### src/rtl/pipeline_stage_elastic.sv
// Elastic pipeline register carrying PC and instruction between two stages.
// Adds a valid/ready handshake, an optional 2-entry skid buffer, a
// synchronous flush that leaves a bubble (NOP), and a saturating stall counter.
//
// Ports:
//   clock, reset        single clock; asynchronous active-high reset
//   in_valid/in_ready   upstream handshake (in_ready is a flop when SKID=1)
//   pc_in, instr_in     upstream payload
//   flush               synchronous kill of held entries and of this cycle's input
//   out_valid/out_ready downstream handshake
//   pc_out, instr_out   registered payload; 0/NOP while out_valid=0
//   stall_count         saturating count of out_valid & ~out_ready & ~flush cycles
module pipeline_stage_elastic #(
  parameter int unsigned        PC_W    = 32,
  parameter int unsigned        INSTR_W = 32,
  parameter logic [INSTR_W-1:0] NOP     = 32'h00000013,
  parameter bit                 SKID    = 1'b1,
  parameter int unsigned        STALL_W = 16
) (
  input  logic               clock,
  input  logic               reset,
  input  logic               in_valid,
  output logic               in_ready,
  input  logic [PC_W-1:0]    pc_in,
  input  logic [INSTR_W-1:0] instr_in,
  input  logic               flush,
  output logic               out_valid,
  input  logic               out_ready,
  output logic [PC_W-1:0]    pc_out,
  output logic [INSTR_W-1:0] instr_out,
  output logic [STALL_W-1:0] stall_count
);

  typedef enum logic [1:0] {EMPTY, BUSY, FULL} state_t;

  state_t             state, state_nxt;
  logic [PC_W-1:0]    main_pc, main_pc_nxt, skid_pc, skid_pc_nxt;
  logic [INSTR_W-1:0] main_instr, main_instr_nxt, skid_instr, skid_instr_nxt;
  logic               valid_q, ready_q;
  logic [STALL_W-1:0] stall_q;
  logic               in_xfer, out_xfer;

  // State and datapath registers. valid/ready flags are registered from the
  // next state so neither output has a combinational path from out_ready
  // (when SKID=1). Entries are cleared when vacated, so the payload outputs
  // read 0/NOP directly from the flops whenever the stage is empty.
  always_ff @(posedge clock or posedge reset) begin
    if (reset) begin
      state      <= EMPTY;
      main_pc    <= '0;
      main_instr <= NOP;
      skid_pc    <= '0;
      skid_instr <= NOP;
      valid_q    <= 1'b0;
      ready_q    <= 1'b1;
      stall_q    <= '0;
    end else begin
      state      <= state_nxt;
      main_pc    <= main_pc_nxt;
      main_instr <= main_instr_nxt;
      skid_pc    <= skid_pc_nxt;
      skid_instr <= skid_instr_nxt;
      valid_q    <= (state_nxt != EMPTY);
      ready_q    <= (state_nxt != FULL);
      if (valid_q && !out_ready && !flush && (stall_q != '1))
        stall_q <= stall_q + 1'b1;
    end
  end

  // Next-state and datapath update.
  always_comb begin
    state_nxt      = state;
    main_pc_nxt    = main_pc;
    main_instr_nxt = main_instr;
    skid_pc_nxt    = skid_pc;
    skid_instr_nxt = skid_instr;
    in_xfer        = in_valid & in_ready;
    out_xfer       = valid_q & out_ready;
    if (flush) begin
      state_nxt      = EMPTY;
      main_pc_nxt    = '0;
      main_instr_nxt = NOP;
      skid_pc_nxt    = '0;
      skid_instr_nxt = NOP;
    end else begin
      unique case (state)
        EMPTY: begin
          if (in_xfer) begin
            main_pc_nxt    = pc_in;
            main_instr_nxt = instr_in;
            state_nxt      = BUSY;
          end
        end
        BUSY: begin
          if (in_xfer && out_xfer) begin
            main_pc_nxt    = pc_in;
            main_instr_nxt = instr_in;
          end else if (in_xfer) begin
            // Only reachable with SKID=1: in_ready is combinationally low
            // otherwise whenever out_ready=0 in BUSY.
            skid_pc_nxt    = pc_in;
            skid_instr_nxt = instr_in;
            state_nxt      = FULL;
          end else if (out_xfer) begin
            main_pc_nxt    = '0;
            main_instr_nxt = NOP;
            state_nxt      = EMPTY;
          end
        end
        FULL: begin
          if (out_ready) begin
            main_pc_nxt    = skid_pc;
            main_instr_nxt = skid_instr;
            skid_pc_nxt    = '0;
            skid_instr_nxt = NOP;
            state_nxt      = BUSY;
          end
        end
        default: state_nxt = EMPTY;
      endcase
    end
  end

  // Outputs.
  always_comb begin
    in_ready    = SKID ? ready_q : (~valid_q | out_ready);
    out_valid   = valid_q;
    pc_out      = main_pc;
    instr_out   = main_instr;
    stall_count = stall_q;
  end

endmodule

### config.mk
export PLATFORM = asap7
export DESIGN_NAME = pipeline_stage_elastic
export DESIGN_NICKNAME = d
export VERILOG_FILES = /design/src/rtl/pipeline_stage_elastic.sv
export SDC_FILE = /design/constraint.sdc
export NUM_CORES = 1
export LEC_CHECK = 0
export ABC_AREA = 1
export BUFFER_PORTS_ARGS = -buffer_cell BUFx2_ASAP7_75t_R
export CAP_MARGIN = 20
export CORE_MARGIN = 1
export CORE_UTILIZATION = 25
export CORNER = BC
export CTS_CLUSTER_DIAMETER = 50
export DETAILED_ROUTE_END_ITERATION = 12
export REMOVE_ABC_BUFFERS = 1
export SLEW_MARGIN = 20
export SYNTH_ARGS = -nofsm -noshare
export SYNTH_HDL_FRONTEND = slang
export SYNTH_SLANG_ARGS = --single-unit
### constraint.sdc
# times in ps, capacitances in fF
create_clock -name clock -period 575 [get_ports clock]
set_clock_uncertainty 10 [all_clocks]
set_input_delay 86.25 -clock clock [delete_from_list [all_inputs] [get_ports clock]]
set_output_delay 86.25 -clock clock [all_outputs]
set_load 2 [all_outputs]
# After elaboration in Yosys (flattened, before gate mapping)
# Index checks and enable logic that the tools add are counted.
# W data, S select, Z words.
[totals] out_inout_bits=82 register_bits=148 inputBits=69
[op_classes] bitwise=2 eq_ne=10 n_addsub=1 mux=29 reduce_logical=12
[ops] operator="$mux W32" n=18
[ops] operator="$pmux W32 S3" n=2
[ops] operator="$pmux W32 S2" n=2
[ops] operator="$add A16 B1 Y16 const B" n=1
[ops] operator="$ne A16 B16 Y1 const B" n=1
[ops] operator="$mux W2" n=6
[ops] operator="$ne A3 B3 Y1 const B" n=4
[ops] operator="$ne A4 B4 Y1 const B" n=2
[ops] operator="$pmux W2 S3" n=1
[ops] operator="$reduce_and A5 Y1" n=1
[ops] operator="$logic_and A1 B1 Y1" n=4
[ops] operator="$reduce_and A4 Y1" n=1
[ops] operator="$reduce_bool A4 Y1" n=1
[ops] operator="$reduce_bool A3 Y1" n=1
[ops] operator="$and A1 B1 Y1" n=2
[ops] operator="$eq A2 B1 Y1 const B" n=1
[ops] operator="$eq A2 B2 Y1 const B" n=1
[ops] operator="$logic_not A1 Y1" n=2
[ops] operator="$logic_not A2 Y1" n=1
[ops] operator="$ne A2 B2 Y1 const B" n=1
[ops] operator="$reduce_bool A2 Y1" n=1

# Logic depth before layout (Yosys ltp)
# Gate-level depths: netlist of run 1.
[logic_depth] word_depth=7 depth_mapped=10 ltp_nobuf=8

# Worst setup path before layout of run 1
# Ideal clock, no wire load.
[synth_path] path_type="in2reg" start="in flush" end="reg main_instr[10], in the netlist instr_out[10]" cell_stages=7 slack_ps=342.6 setup_time_ps=15.3 arrival_ps=207.1 t_required_ps=549.7 path_buffers=2 cell_sequence="INVx1 NAND2x1 OAI21x1 OR3x1 BUFx2 BUFx3 OAI21x1"
[synth_between] elab_chain_len=2 elab_cells_between_ends=7 cone_classes="4 x eq/ne; 1 x mux; 2 x reduce/logical"
[synth_rtl] element="start, declared" line="26" source="input logic flush,"
[synth_rtl] element="$ne A4 B4 Y1 (no line), or another cell as far along"
[synth_rtl] element="$reduce_and A5 Y1 (no line)"
[synth_rtl] element="end signal, assigned" line="60" source="main_instr <= main_instr_nxt;"
[synth_rtl] element="end, declared" line="38" source="logic [INSTR_W-1:0] main_instr, main_instr_nxt, skid_instr, skid_instr_nxt;"
# Parallel ways exist; a longest one is shown, timed or not.
# A chain may end at the register's enable or synchronous reset.

# Worst setup path in the final report of run 1
[layout_path] start="reg state[0]" end="reg skid_instr[15]"
[layout_between] elab_chain_len=3 elab_cells_between_ends=9 cone_classes="5 x eq/ne; 2 x mux; 2 x reduce/logical"
[layout_rtl] element="start, declared" line="36" source="state_t state, state_nxt;"
[layout_rtl] element="start signal, assigned" line="58" source="state <= state_nxt;"
[layout_rtl] element="$eq A2 B1 Y1 or $eq A2 B2 Y1 (tied branches)" line="86" source="unique case (state)"
[layout_rtl] element="$ne A3 B3 Y1 (no line), or another cell as far along"
[layout_rtl] element="$reduce_and A4 Y1 (no line) or $mux W32 (tied branches)"
[layout_rtl] element="end signal, assigned" line="62" source="skid_instr <= skid_instr_nxt;"
[layout_rtl] element="end, declared" line="38"
# Parallel ways exist; a longest one is shown, timed or not.

==> metrics.log, run 1 <==
[metrics] status: completed
[metrics] proportion of layout cells with a drive suffix above 1: 21.56%
[metrics] detailed-routed wire length on M4: 228 um
[metrics] multi-input combinational cell area: 52.09 sq um
[metrics] starting density of the core: between 20% and 30%
[metrics] area of the mapped netlist: 121.7 sq um
[metrics] maximum number of pins on one net before global-route repair: 68
[metrics] global routing M3 resource utilization: between 10% and 20%
[metrics] # Max-Cap Violations: 0
[metrics] maximum ir drop on the vdd rail: around 6500 uV
[metrics] final RePlAce weighted congestion: 0.5176
[metrics] part of the Yosys area used for sequential elements: a little under half
[metrics] Clk Tree Root Cell: BUFx8
[metrics] wire length of the first global-routing pass: between 4000 and 5000 um
[metrics] Max Root-Sink Buffers: 2
[metrics] endpoints failing hold: 0
[metrics] worst setup timing slack at the placement stage: approximately 220 ps
[metrics] Area contributors post-synth: DFFASRHQNx1, NAND2x1, OAI21x1
[metrics] Final WS setup: approximately 230 ps
[metrics] Wirelength per Cell: around 2.0 um
[metrics] total of fill cells in the finished design: ~2,200
[metrics] Seq cells post-synth: 148
[metrics] Post-route DRC: 0
[metrics] power density of the placed cells: ~8500 nW/um^2
[metrics] number of port buffers: 150
[metrics] post-detailed-placement half-perimeter wirelength: 1795 um
[metrics] post-synthesis to final-layout area growth: 20.55%
[metrics] clock tree from TritonCTS: built
[metrics] global-route total usage across every layer: 5.627%
[metrics] kind of path behind the tightest hold check: in -> async
[metrics] detailed-route via count: 7,991
[metrics] sum of M3 wire segment lengths after detailed routing: ~1200 um
[metrics] vias per std cell: 6.133
[metrics] number of sinks handled by clock tree synthesis: around 150
[metrics] WS Path Type: reg -> reg
[metrics] final clock period utilization by the worst path: about three fifths
[metrics] Die Span Y: 24.06 um
[metrics] antenna viol nets, final: 0
[metrics] design area: between 100 and 150 sq um
[metrics] required time reported for the critical path endpoint: between 600 and 700 ps
[metrics] M2 Usage GRT: approximately an eighth
[metrics] number of warning messages in the yosys log: 1
[metrics] length of routed wiring on M2: roughly 1000 um
[metrics] number of different library cells in the post-synthesis netlist: 28
[metrics] final-layout setup total negative slack: 0 ps
[metrics] top achievable clock speed: 2.914 GHz
[metrics] clock input transition at the sequential cells of the worst setup and hold paths: ~10 ps
[metrics] number of buffers added to fix hold violations after cts: 0
[metrics] drt initial violations: ~140
[metrics] number of CTS-inserted buffers: 17
[metrics] number of I/O pins: approximately 150
[metrics] setup repair after global routing missed its margin: false
[metrics] Worst setup EP type: flop
[metrics] post-route non-filler standard cell count: 1,303
[metrics] Reg area: 56.10 sq um
[metrics] Final Slew Violations: 0
[metrics] leak pwr: approximately 0.069 uW
[metrics] area of the die: around 580 sq um
[metrics] Die Wd: around 24 um
[metrics] Worst setup SP type: flop
[metrics] data arrival time of the critical path: approximately 380 ps
[metrics] placement-stage cell area: around 140 sq um
[metrics] number of global-route vias before repair: about 7,600
[metrics] max_slew headroom: 38.14%
[metrics] GR Layer Usage M4: around 3.0%
[metrics] overflow left after global routing: 0
[metrics] # Post-CTS Setup Buffers: 0
[metrics] dominant cell type by area after synthesis: DFFASRHQNx1
[metrics] final critical path time including I/O delays and setup: around 340 ps
[metrics] largest fanout on the critical path: 67
[metrics] number of levels the H-tree was split into: 4
[metrics] number of detailed-routing iterations run before antenna repair: 3
[metrics] GRT Max-Usage Layer: M2
[metrics] post-CTS resize count: 0
[metrics] number of core rows: 81
[metrics] Mapped Avg Cell Area: about 0.14 sq um
[metrics] placeable core region: roughly 480 sq um
[metrics] Final nets: roughly 1,200
[metrics] total placed cells including tap cells: approximately 1,300
[metrics] share of Yosys cell area claimed by the top area cell type: 46.11%
[metrics] measured slew at the worst slew-check pin: ~200 ps
[metrics] Core Util, Final: a little under a third
[metrics] source-to-sink clock delay at the later pin of the worst-skew pair: 65 ps
[metrics] final setup violation count: 0
[metrics] final antenna diode count: 0
[metrics] Post-Syn Instances: about 840
[metrics] post-detailed-routing wire length: 2567 um
==> layer usage <==
metal  part of all wire [%]  vias to the layer above
M1                        -                     3044
M2                       40                     4474
M3                       48                      382
M4                      8.9                       91
M5                      3.7                        0
M6                        0                        0
M7                        0                        -
==> path summary, 6_finish.rpt <==
| path | cells after the start | start | slack (ps) | endpoint |
|---|---|---|---|---|
| max | 9 | state[0]$_DFF_PP0_ | 232 | skid_instr[15]$_DFFE_PP0P_ |
| min | 2 | reset | 21 | pc_out[13]$_DFFE_PP0P_ |
| max reg2reg | 9 | state[0]$_DFF_PP0_ | 232 | skid_instr[15]$_DFFE_PP0P_ |
| min reg2reg | 3 | skid_pc[30]$_DFFE_PP0P_ | 31 | pc_out[30]$_DFFE_PP0P_ |
| max in group asynchronous | 4 | reset | 413 | in_ready$_DFF_PP1_ |
| min in group clock | 3 | instr_in[28] | 25 | instr_out[28]$_DFFE_PP0P_ |
==> flip-flops by register name, indices dropped and copies added (netlist names) <==
name	count
out_valid	1
skid_pc	32
instr_out	32
state	2
skid_instr	32
pc_out	32
in_ready	1
stall_count	16
==> power breakdown <==
| part | switching, uW | internal, uW | total [uW] |
|---|---|---|---|
| Sequential | 24.2 | 363 | 388 |
| Clock | 179 | 321 | 500 |
| Combinational | 229 | 123 | 353 |
==> critical path, cell delays in order, from the launching register on <==
cell,delay [ps]
DFFASRHQNx1,54
INVx2,16
NOR2x2,13
BUFx6f,33
NAND2x2,26
OAI21x1,11
AO21x2,66
BUFx3,47
NAND2x1,17
OAI21x1,9
==> cell usage after synthesis <==
cell type / number
NOR2x2: 3
AND2x2: 7
INVx2: 4
OA21x2: 4
NAND2x2: 13
OAI21x1: 134
BUFx3: 9
AND3x1: 9
OR3x1: 1
INVx3: 1
OR2x2: 1
XOR2x2: 10
AOI22x1: 61
BUFx12f: 11
OA211x2: 1
NOR2x1: 25
BUFx6f: 6
AOI21x1: 10
NAND2x1: 195
NAND3x1: 3
BUFx2: 20
INVx1: 159
BUFx4f: 2
TIEHIx1: 1
AO21x1: 4
DFFASRHQNx1: 148
AO21x2: 1
AO32x1: 1
==> layout make-up <==
type                    count  share of cell area [%]
flip-flops and latches    148                   38.25
clock inverters             6                  0.3479
multi-input cells         483                   35.52
clock buffers              25                   4.374
well taps                 162                   3.221
repair buffers            167                   8.907
tie cells                 148                   4.414
inverters                 164                   4.970
==> metrics by stage <==
stage | hold WS [ps] | power (uW)
global placement | 32.62 | 747.0
detailed placement | 32.81 | 748.9
CTS | 23.21 | 1254
floorplan | 31.04 | 685.3
finish | 20.71 | 1240
global route | 18.11 | 1290
==> layout by cell type, fill, tap and decap left out, drive strengths merged <==
cell type / netlist / layout
DFFASRHQN: 148 / 148
XOR2: 10 / 10
TIEHI: 1 / 148
AND2: 7 / 7
OA21: 4 / 4
INV: 164 / 170
OR2: 1 / 1
BUF: 48 / 192
NAND2: 208 / 208
OAI21: 134 / 134
AOI21: 10 / 10
NOR2: 28 / 28
AO32: 1 / 1
AO21: 5 / 5
OR3: 1 / 1
NAND3: 3 / 3
OA211: 1 / 1
AOI22: 61 / 61
AND3: 9 / 9
==> cells by family (layout without fill, tap and decap cells) <==
family,after synthesis,count (layout),share of synthesized area (%)
other,1,148,0.03595
XOR/XNOR,10,10,1.318
AND/OR/NAND/NOR,257,257,19.42
buffers and inverters,212,362,11.10
flip-flops,148,148,46.11
AO/OA/AOI/OAI,216,216,22.01
Power figures use the tool's default switching activity.
==> run 2: changes to the inputs <==
clock period = 293 ps   (was 575 ps; I/O delays follow)
==> run 2 against run 1 <==
Critical endpoint is now skid_instr[12]$_DFFE_PP0P_. Worst setup slack worse by 200 ps. Clock power rose by 110%. Sequential share of layout area shrank 2.9 points. Largest power group unchanged. Non-clock buffer count up 157. Via count rose by 9.4%. Critical path depth is 2 lower.
==> metrics.log, run 2 (same netlist as run 1, synthesis figures left out) <==
[metrics] maximum ir drop on the vdd rail: about 12,000 uV
[metrics] final RePlAce weighted congestion: between 0.5 and 0.6
[metrics] final-layout setup total negative slack: 0 ps
[metrics] Clk Tree Root Cell: BUFx8
[metrics] hold wc startpoint: out_ready
[metrics] post-layout total power: 2535 uW
[metrics] top achievable clock speed: ~3.8 GHz
[metrics] number of port buffers: 150
[metrics] post-detailed-routing wire length: about 2700 um
[metrics] switching power total: roughly 900 uW
[metrics] wire length of the first global-routing pass: between 4000 and 5000 um
[metrics] endpoints failing hold: 0
[metrics] maximum number of pins on one net before global-route repair: 44
[metrics] Worst setup EP type: flop
[metrics] measured slew at the worst slew-check pin: approximately 160 ps
[metrics] clock tree from TritonCTS: built
[metrics] status: completed
[metrics] final clock period utilization by the worst path: about 90%
[metrics] required time reported for the critical path endpoint: roughly 330 ps
[metrics] most used cells in the layout excluding fill and tap cells: BUFx2, NAND2x1, INVx1
[metrics] total of fill cells in the finished design: between 2,000 and 2,500
[metrics] Final WS setup: about 30 ps
[metrics] max_slew headroom: roughly half
[metrics] placement-stage cell area: roughly 140 sq um
[metrics] worst setup path start: state[0]$_DFF_PP0_
[metrics] most common library cell in the layout ignoring fill and taps: BUFx2
[metrics] Final Slew Violations: 0
[metrics] Post-route DRC: 0
[metrics] final worst hold slack: approximately 3.3 ps
[metrics] final setup violation count: 0
[metrics] number of CTS-inserted buffers: 17
[metrics] cell internal pwr: approximately 1600 uW
[metrics] post-detailed-placement half-perimeter wirelength: 1963 um
[metrics] design area: between 150 and 200 sq um
[metrics] number of I/O pins: 151
[metrics] placeable core region: 481.8 sq um
[metrics] source-to-sink clock delay at the later pin of the worst-skew pair: ~64 ps
[metrics] starting density of the core: 25.25%
[metrics] switching share of power: about a third
[metrics] post-synthesis to final-layout area growth: 30.47%
[metrics] Critical R2R Launch: state[0]$_DFF_PP0_
[metrics] proportion of layout cells with a drive suffix above 1: 31.10%
[metrics] WS Path Type: reg -> reg
[metrics] vias per std cell: approximately 6
[metrics] Die Wd: between 20 and 25 um
[metrics] global-route total usage across every layer: 6.045%
[metrics] final antenna diode count: 0
[metrics] Wirelength per Cell: about 1.9 um
[metrics] number of core rows: 81
[metrics] number of sinks handled by clock tree synthesis: between 100 and 150
[metrics] Final nets: 1,355
[metrics] overflow left after global routing: 0
[metrics] Max Root-Sink Buffers: 2
[metrics] Gate power share: 29.5%
[metrics] detailed-route via count: 8,746
[metrics] kind of path behind the tightest hold check: in -> reg
[metrics] drt initial violations: approximately 160
[metrics] final critical path time including I/O delays and setup: 262.7 ps
[metrics] worst setup timing slack at the placement stage: 39.99 ps
[metrics] number of detailed-routing iterations run before antenna repair: 4
[metrics] leak pwr: around 0.077 uW
[metrics] power density of the placed cells: roughly 16,000 nW/um^2
[metrics] # Post-CTS Setup Buffers: 0
[metrics] # Max-Cap Violations: 0
[metrics] Clock power frac: between 40% and 50%
[metrics] Die Span Y: 24.06 um
[metrics] clock input transition at the sequential cells of the worst setup and hold paths: around 10 ps
[metrics] number of global-route vias before repair: between 8,000 and 9,000
[metrics] antenna viol nets, final: 0
[metrics] largest fanout on the critical path: 35
[metrics] Worst setup SP type: flop
[metrics] number of levels the H-tree was split into: 4
[metrics] post-CTS resize count: 0
[metrics] setup repair after global routing missed its margin: false
[metrics] area of the die: around 580 sq um
[metrics] sequential share of power: ~30%
[metrics] data arrival time of the critical path: about 300 ps
[run 2: timing repair]
action                                  in CTS  in global routing
hold endpoints to repair                   148                  0
hold buffers                               133                  0
endpoints found under the setup margin       0                  0
[run 2: layer usage]
metal	up-vias	GRT usage [%]	wire length, um
M1	3359	-	-
M2	4875	13.16	1080
M3	419	11.93	1342
M4	93	2.740	230
M5	0	1.878	79
M6	0	0	0
M7	-	0	0
[run 2: area by class of cell]
class,count,area (sq um),area share (%)
Tie cell,148,6.474,4.078
Tap cell,162,4.724,2.976
Clock inverter,9,0.7727,0.4868
Inverter,164,7.290,4.592
Timing Repair Buffer,324,24.80,15.62
Multi-Input combinational cell,483,52.09,32.82
Clock buffer,23,6.488,4.087
Sequential cell,148,56.10,35.34
[run 2: worst paths after layout]
check                                              to  slack, ps  cells past startpoint
hold reg to reg             instr_out[31]$_DFFE_PP0P_         30                      3
max in group asynchronous     skid_pc[19]$_DFFE_PP0P_        169                      5
setup / recovery           skid_instr[12]$_DFFE_PP0P_         30                      7
min in group asynchronous     skid_pc[17]$_DFFE_PP0P_         10                      4
setup reg to reg           skid_instr[12]$_DFFE_PP0P_         30                      7
hold / removal                     state[0]$_DFF_PP0_          3                      4
[run 2: per-stage QoR]
stage / instances / util, %
after detailed placement: 1296 / 29.43
final: 1461 / 32.95
after global placement: 1296 / 29.43
after floorplan: 943 / -
after CTS: 1461 / 32.95
after global routing: 1461 / 32.95
[run 2: power by group through the flow]
stage | registers, uW | clock network (uW) | logic [uW]
after floorplan | 772 | 0 | 572
after CTS | 761 | 1040 | 756
after global routing | 766 | 1070 | 792
after detailed placement | 773 | 0 | 715
final | 761 | 1030 | 748
after global placement | 772 | 0 | 711
[run 2: worst max-delay path, stage by stage (launching register included)]
cell and delay, ps:
DFFASRHQNx1 55, INVx2 16, NOR2x2 20, NOR2x2 13
BUFx6f 24, BUFx3 45, NAND2x1 13, OAI21x1 11
==> run 3: changes to the inputs <==
ABC_AREA = default   (was 1)
==> run 3 against run 2 <==
Synthesized area is 12% lower. Clock power is 26% lower. Power decreased by 17%. Wire length fell by 3.3%. Final cell count is 11% lower. Non-clock buffer count decreased by 52. Worst hold slack gained 1.3 ps. Critical endpoint is now pc_out[30]$_DFFE_PP0P_. Clock-buffer cell count up 1. Register-to-register slack gained 11 ps. Combinational power is 22% lower.
==> metrics.log, run 3 <==
[metrics] Seq cells post-synth: about 150
[metrics] detailed-routed wire length on M4: 204 um
[metrics] Core Util, Final: roughly a third
[metrics] number of I/O pins: between 150 and 200
[metrics] area of the mapped netlist: 107.5 sq um
[metrics] post-detailed-placement half-perimeter wirelength: around 1800 um
[metrics] post-detailed-routing wire length: around 2600 um
[metrics] sum of M3 wire segment lengths after detailed routing: between 1000 and 1500 um
[metrics] drt initial violations: roughly 190
[metrics] detailed-route via count: between 8,000 and 9,000
[metrics] source-to-sink clock delay at the later pin of the worst-skew pair: between 60 and 70 ps
[metrics] number of different library cells in the post-synthesis netlist: 32
[metrics] endpoints failing hold: 0
[metrics] number of warning messages in the yosys log: 1
[metrics] final RePlAce weighted congestion: roughly 0.53
[metrics] Post-synth ARST share: 100.0%
[metrics] length of routed wiring on M2: around 1000 um
[metrics] Final Slew Violations: 0
[metrics] Wirelength per Cell: 2.035 um
[metrics] dominant cell type by area after synthesis: DFFASRHQNx1
[metrics] kind of path behind the tightest hold check: in -> reg
[metrics] maximum number of pins on one net before global-route repair: 62
[metrics] power density of the placed cells: 14,990 nW/um^2
[metrics] Post-Syn Instances: between 700 and 800
[metrics] final worst hold slack: around 4.6 ps
[metrics] number of core rows: 76
[metrics] largest fanout on the critical path: 21
[metrics] most used cells in the layout excluding fill and tap cells: BUFx2, INVx1, DFFASRHQNx1, TIEHIx1
[metrics] clock tree from TritonCTS: built
[metrics] status: completed
[metrics] final critical path time including I/O delays and setup: ~250 ps
[metrics] max_slew headroom: 62.91%
[metrics] area of the die: roughly 520 sq um
[metrics] number of levels the H-tree was split into: 4
[metrics] leak pwr: around 0.062 uW
[metrics] Die Wd: between 20 and 25 um
[metrics] post-synthesis to final-layout area growth: 30.85%
[metrics] antenna viol nets, final: 0
[metrics] Final nets: 1,204
[metrics] Max Root-Sink Buffers: 2
[metrics] Clk Tree Root Cell: BUFx4
[metrics] measured slew at the worst slew-check pin: approximately 120 ps
[metrics] Worst setup EP type: flop
[metrics] main flop type after synthesis: DFFASRHQNx1
[metrics] setup repair after global routing missed its margin: false
[metrics] design area: between 100 and 150 sq um
[metrics] most instantiated library cell after synthesis: INVx1
[metrics] number of sinks handled by clock tree synthesis: between 100 and 150
[metrics] overflow left after global routing: 0
[metrics] final clock period utilization by the worst path: between 80% and 90%
[metrics] number of CTS-inserted buffers: 17
[metrics] maximum ir drop on the vdd rail: 4662 uV
[metrics] Die Span Y: 22.73 um
[metrics] part of the Yosys area used for sequential elements: roughly 52%
[metrics] Post-route DRC: 0
[metrics] wire length of the first global-routing pass: ~4000 um
[metrics] WS Path Type: reg -> reg
[metrics] share of Yosys cell area claimed by the top area cell type: between 50% and 60%
[metrics] final antenna diode count: 0
[metrics] clock input transition at the sequential cells of the worst setup and hold paths: between 10 and 15 ps
[metrics] Mapped Avg Cell Area: 0.1443 sq um
[metrics] list of most frequent post-synthesis cells: INVx1, DFFASRHQNx1, AND3x1, AO21x1
[metrics] data arrival time of the critical path: between 200 and 300 ps
[metrics] top achievable clock speed: just under 4 GHz
[metrics] starting density of the core: between 20% and 30%
[metrics] placement-stage cell area: approximately 130 sq um
[metrics] required time reported for the critical path endpoint: around 330 ps
[metrics] number of global-route vias before repair: around 7,800
[metrics] most common library cell in the layout ignoring fill and taps: BUFx2
[metrics] vias per std cell: about 6.3
[metrics] number of detailed-routing iterations run before antenna repair: 4
[metrics] number of port buffers: 150
[metrics] # Post-CTS Setup Buffers: 0
[metrics] # Max-Cap Violations: 0
[metrics] global-route total usage across every layer: approximately 6.3%
[metrics] final setup violation count: 0
[metrics] proportion of layout cells with a drive suffix above 1: 34.64%
[metrics] Worst setup SP type: flop
[metrics] Area contributors post-synth: DFFASRHQNx1, INVx1, OA22x2
[metrics] placeable core region: between 400 and 500 sq um
-- run 3: changes by cell type in the layout (fill, tap and decap cells not counted), sizes merged, moves of 53 or more --
cell / before / now
NAND2: 208 / 5
OAI22: 0 / 61
OA22: 0 / 61
AND3: 9 / 69
AO21: 5 / 69
OAI21: 134 / 3
AOI22: 61 / 4
INV: 173 / 226
-- run 3: cells by family (layout without fill, tap and decap cells) --
| family | after synthesis | count (layout) | share of synthesized area [%] |
|---|---|---|---|
| xor gates and xnor gates | 7 | 7 | 1.058 |
| AOI/OAI and AO/OA | 211 | 211 | 24.50 |
| buffers and inverters | 268 | 522 | 12.78 |
| other | 1 | 148 | 0.04070 |
| and+or+nand+nor | 110 | 110 | 9.415 |
| DFF | 148 | 148 | 52.20 |
-- run 3: path summary, 6_finish.rpt --
check	slack (ps)	depth (start not counted)	to	startpoint
setup / recovery	42	6	pc_out[30]$_DFFE_PP0P_	state[0]$_DFF_PP0_
setup reg to reg	42	6	pc_out[30]$_DFFE_PP0P_	state[0]$_DFF_PP0_
min in group asynchronous	12	4	skid_pc[3]$_DFFE_PP0P_	reset
max in group asynchronous	180	5	pc_out[23]$_DFFE_PP0P_	reset
hold / removal	5	4	skid_instr[28]$_DFFE_PP0P_	instr_in[28]
hold reg to reg	29	1	instr_out[15]$_DFFE_PP0P_	instr_out[15]$_DFFE_PP0P_
-- run 3: timing repair --
item                                   4_1_cts  5_1_grt
endpoints found under the hold margin      159       13
resized for setup                            0        0
hold buffers                                79       13
-- run 3: cell type report --
class / instances / area [sq um]
tie: 148 / 6.474
inverter: 220 / 9.667
timing repair buffer: 272 / 21.02
clock buffer: 24 / 4.724
fill: 2003 / 283.8
tap: 152 / 4.432
sequential: 148 / 56.10
clock inverter: 6 / 0.4811
multi-input combinational: 328 / 37.72
-- run 3: stage by stage --
stage	TNS [ps]	total power (uW)	setup WS [ps]	std cells
after floorplan	-16234	1173	-152.3	844
after global placement	0	1326	46.75	1176
after detailed placement	0	1329	45.91	1176
after CTS	0	2122	43.21	1285
after global routing	0	2184	34.60	1298
final	0	2108	41.69	1298
-- run 3: worst max-delay path, cell delays in order (launching register included) --
cell         delay [ps]
DFFASRHQNx1          64
INVx1                21
AND4x2               29
OR3x1                17
NAND2x2              33
BUFx3                37
OAI22x1              13
-- run 3: where the power goes --
group | internal (uW) | total [uW] | switching, uW
Sequential | 677 | 760 | 83.8
Clock | 460 | 766 | 306
Combinational | 272 | 582 | 309
Total | 1410 | 2110 | 699
-- run 3: routing by layer --
metal | GRT usage, % | part of all wire, % | vias up
M5 | 1.950 | 3.5 | 0
M2 | 13.75 | 39 | 4643
M1 | - | - | 3053
M3 | 12.87 | 50 | 421
M7 | 0 | 0 | -
M6 | 0 | 0 | 0
M4 | 2.211 | 7.7 | 92
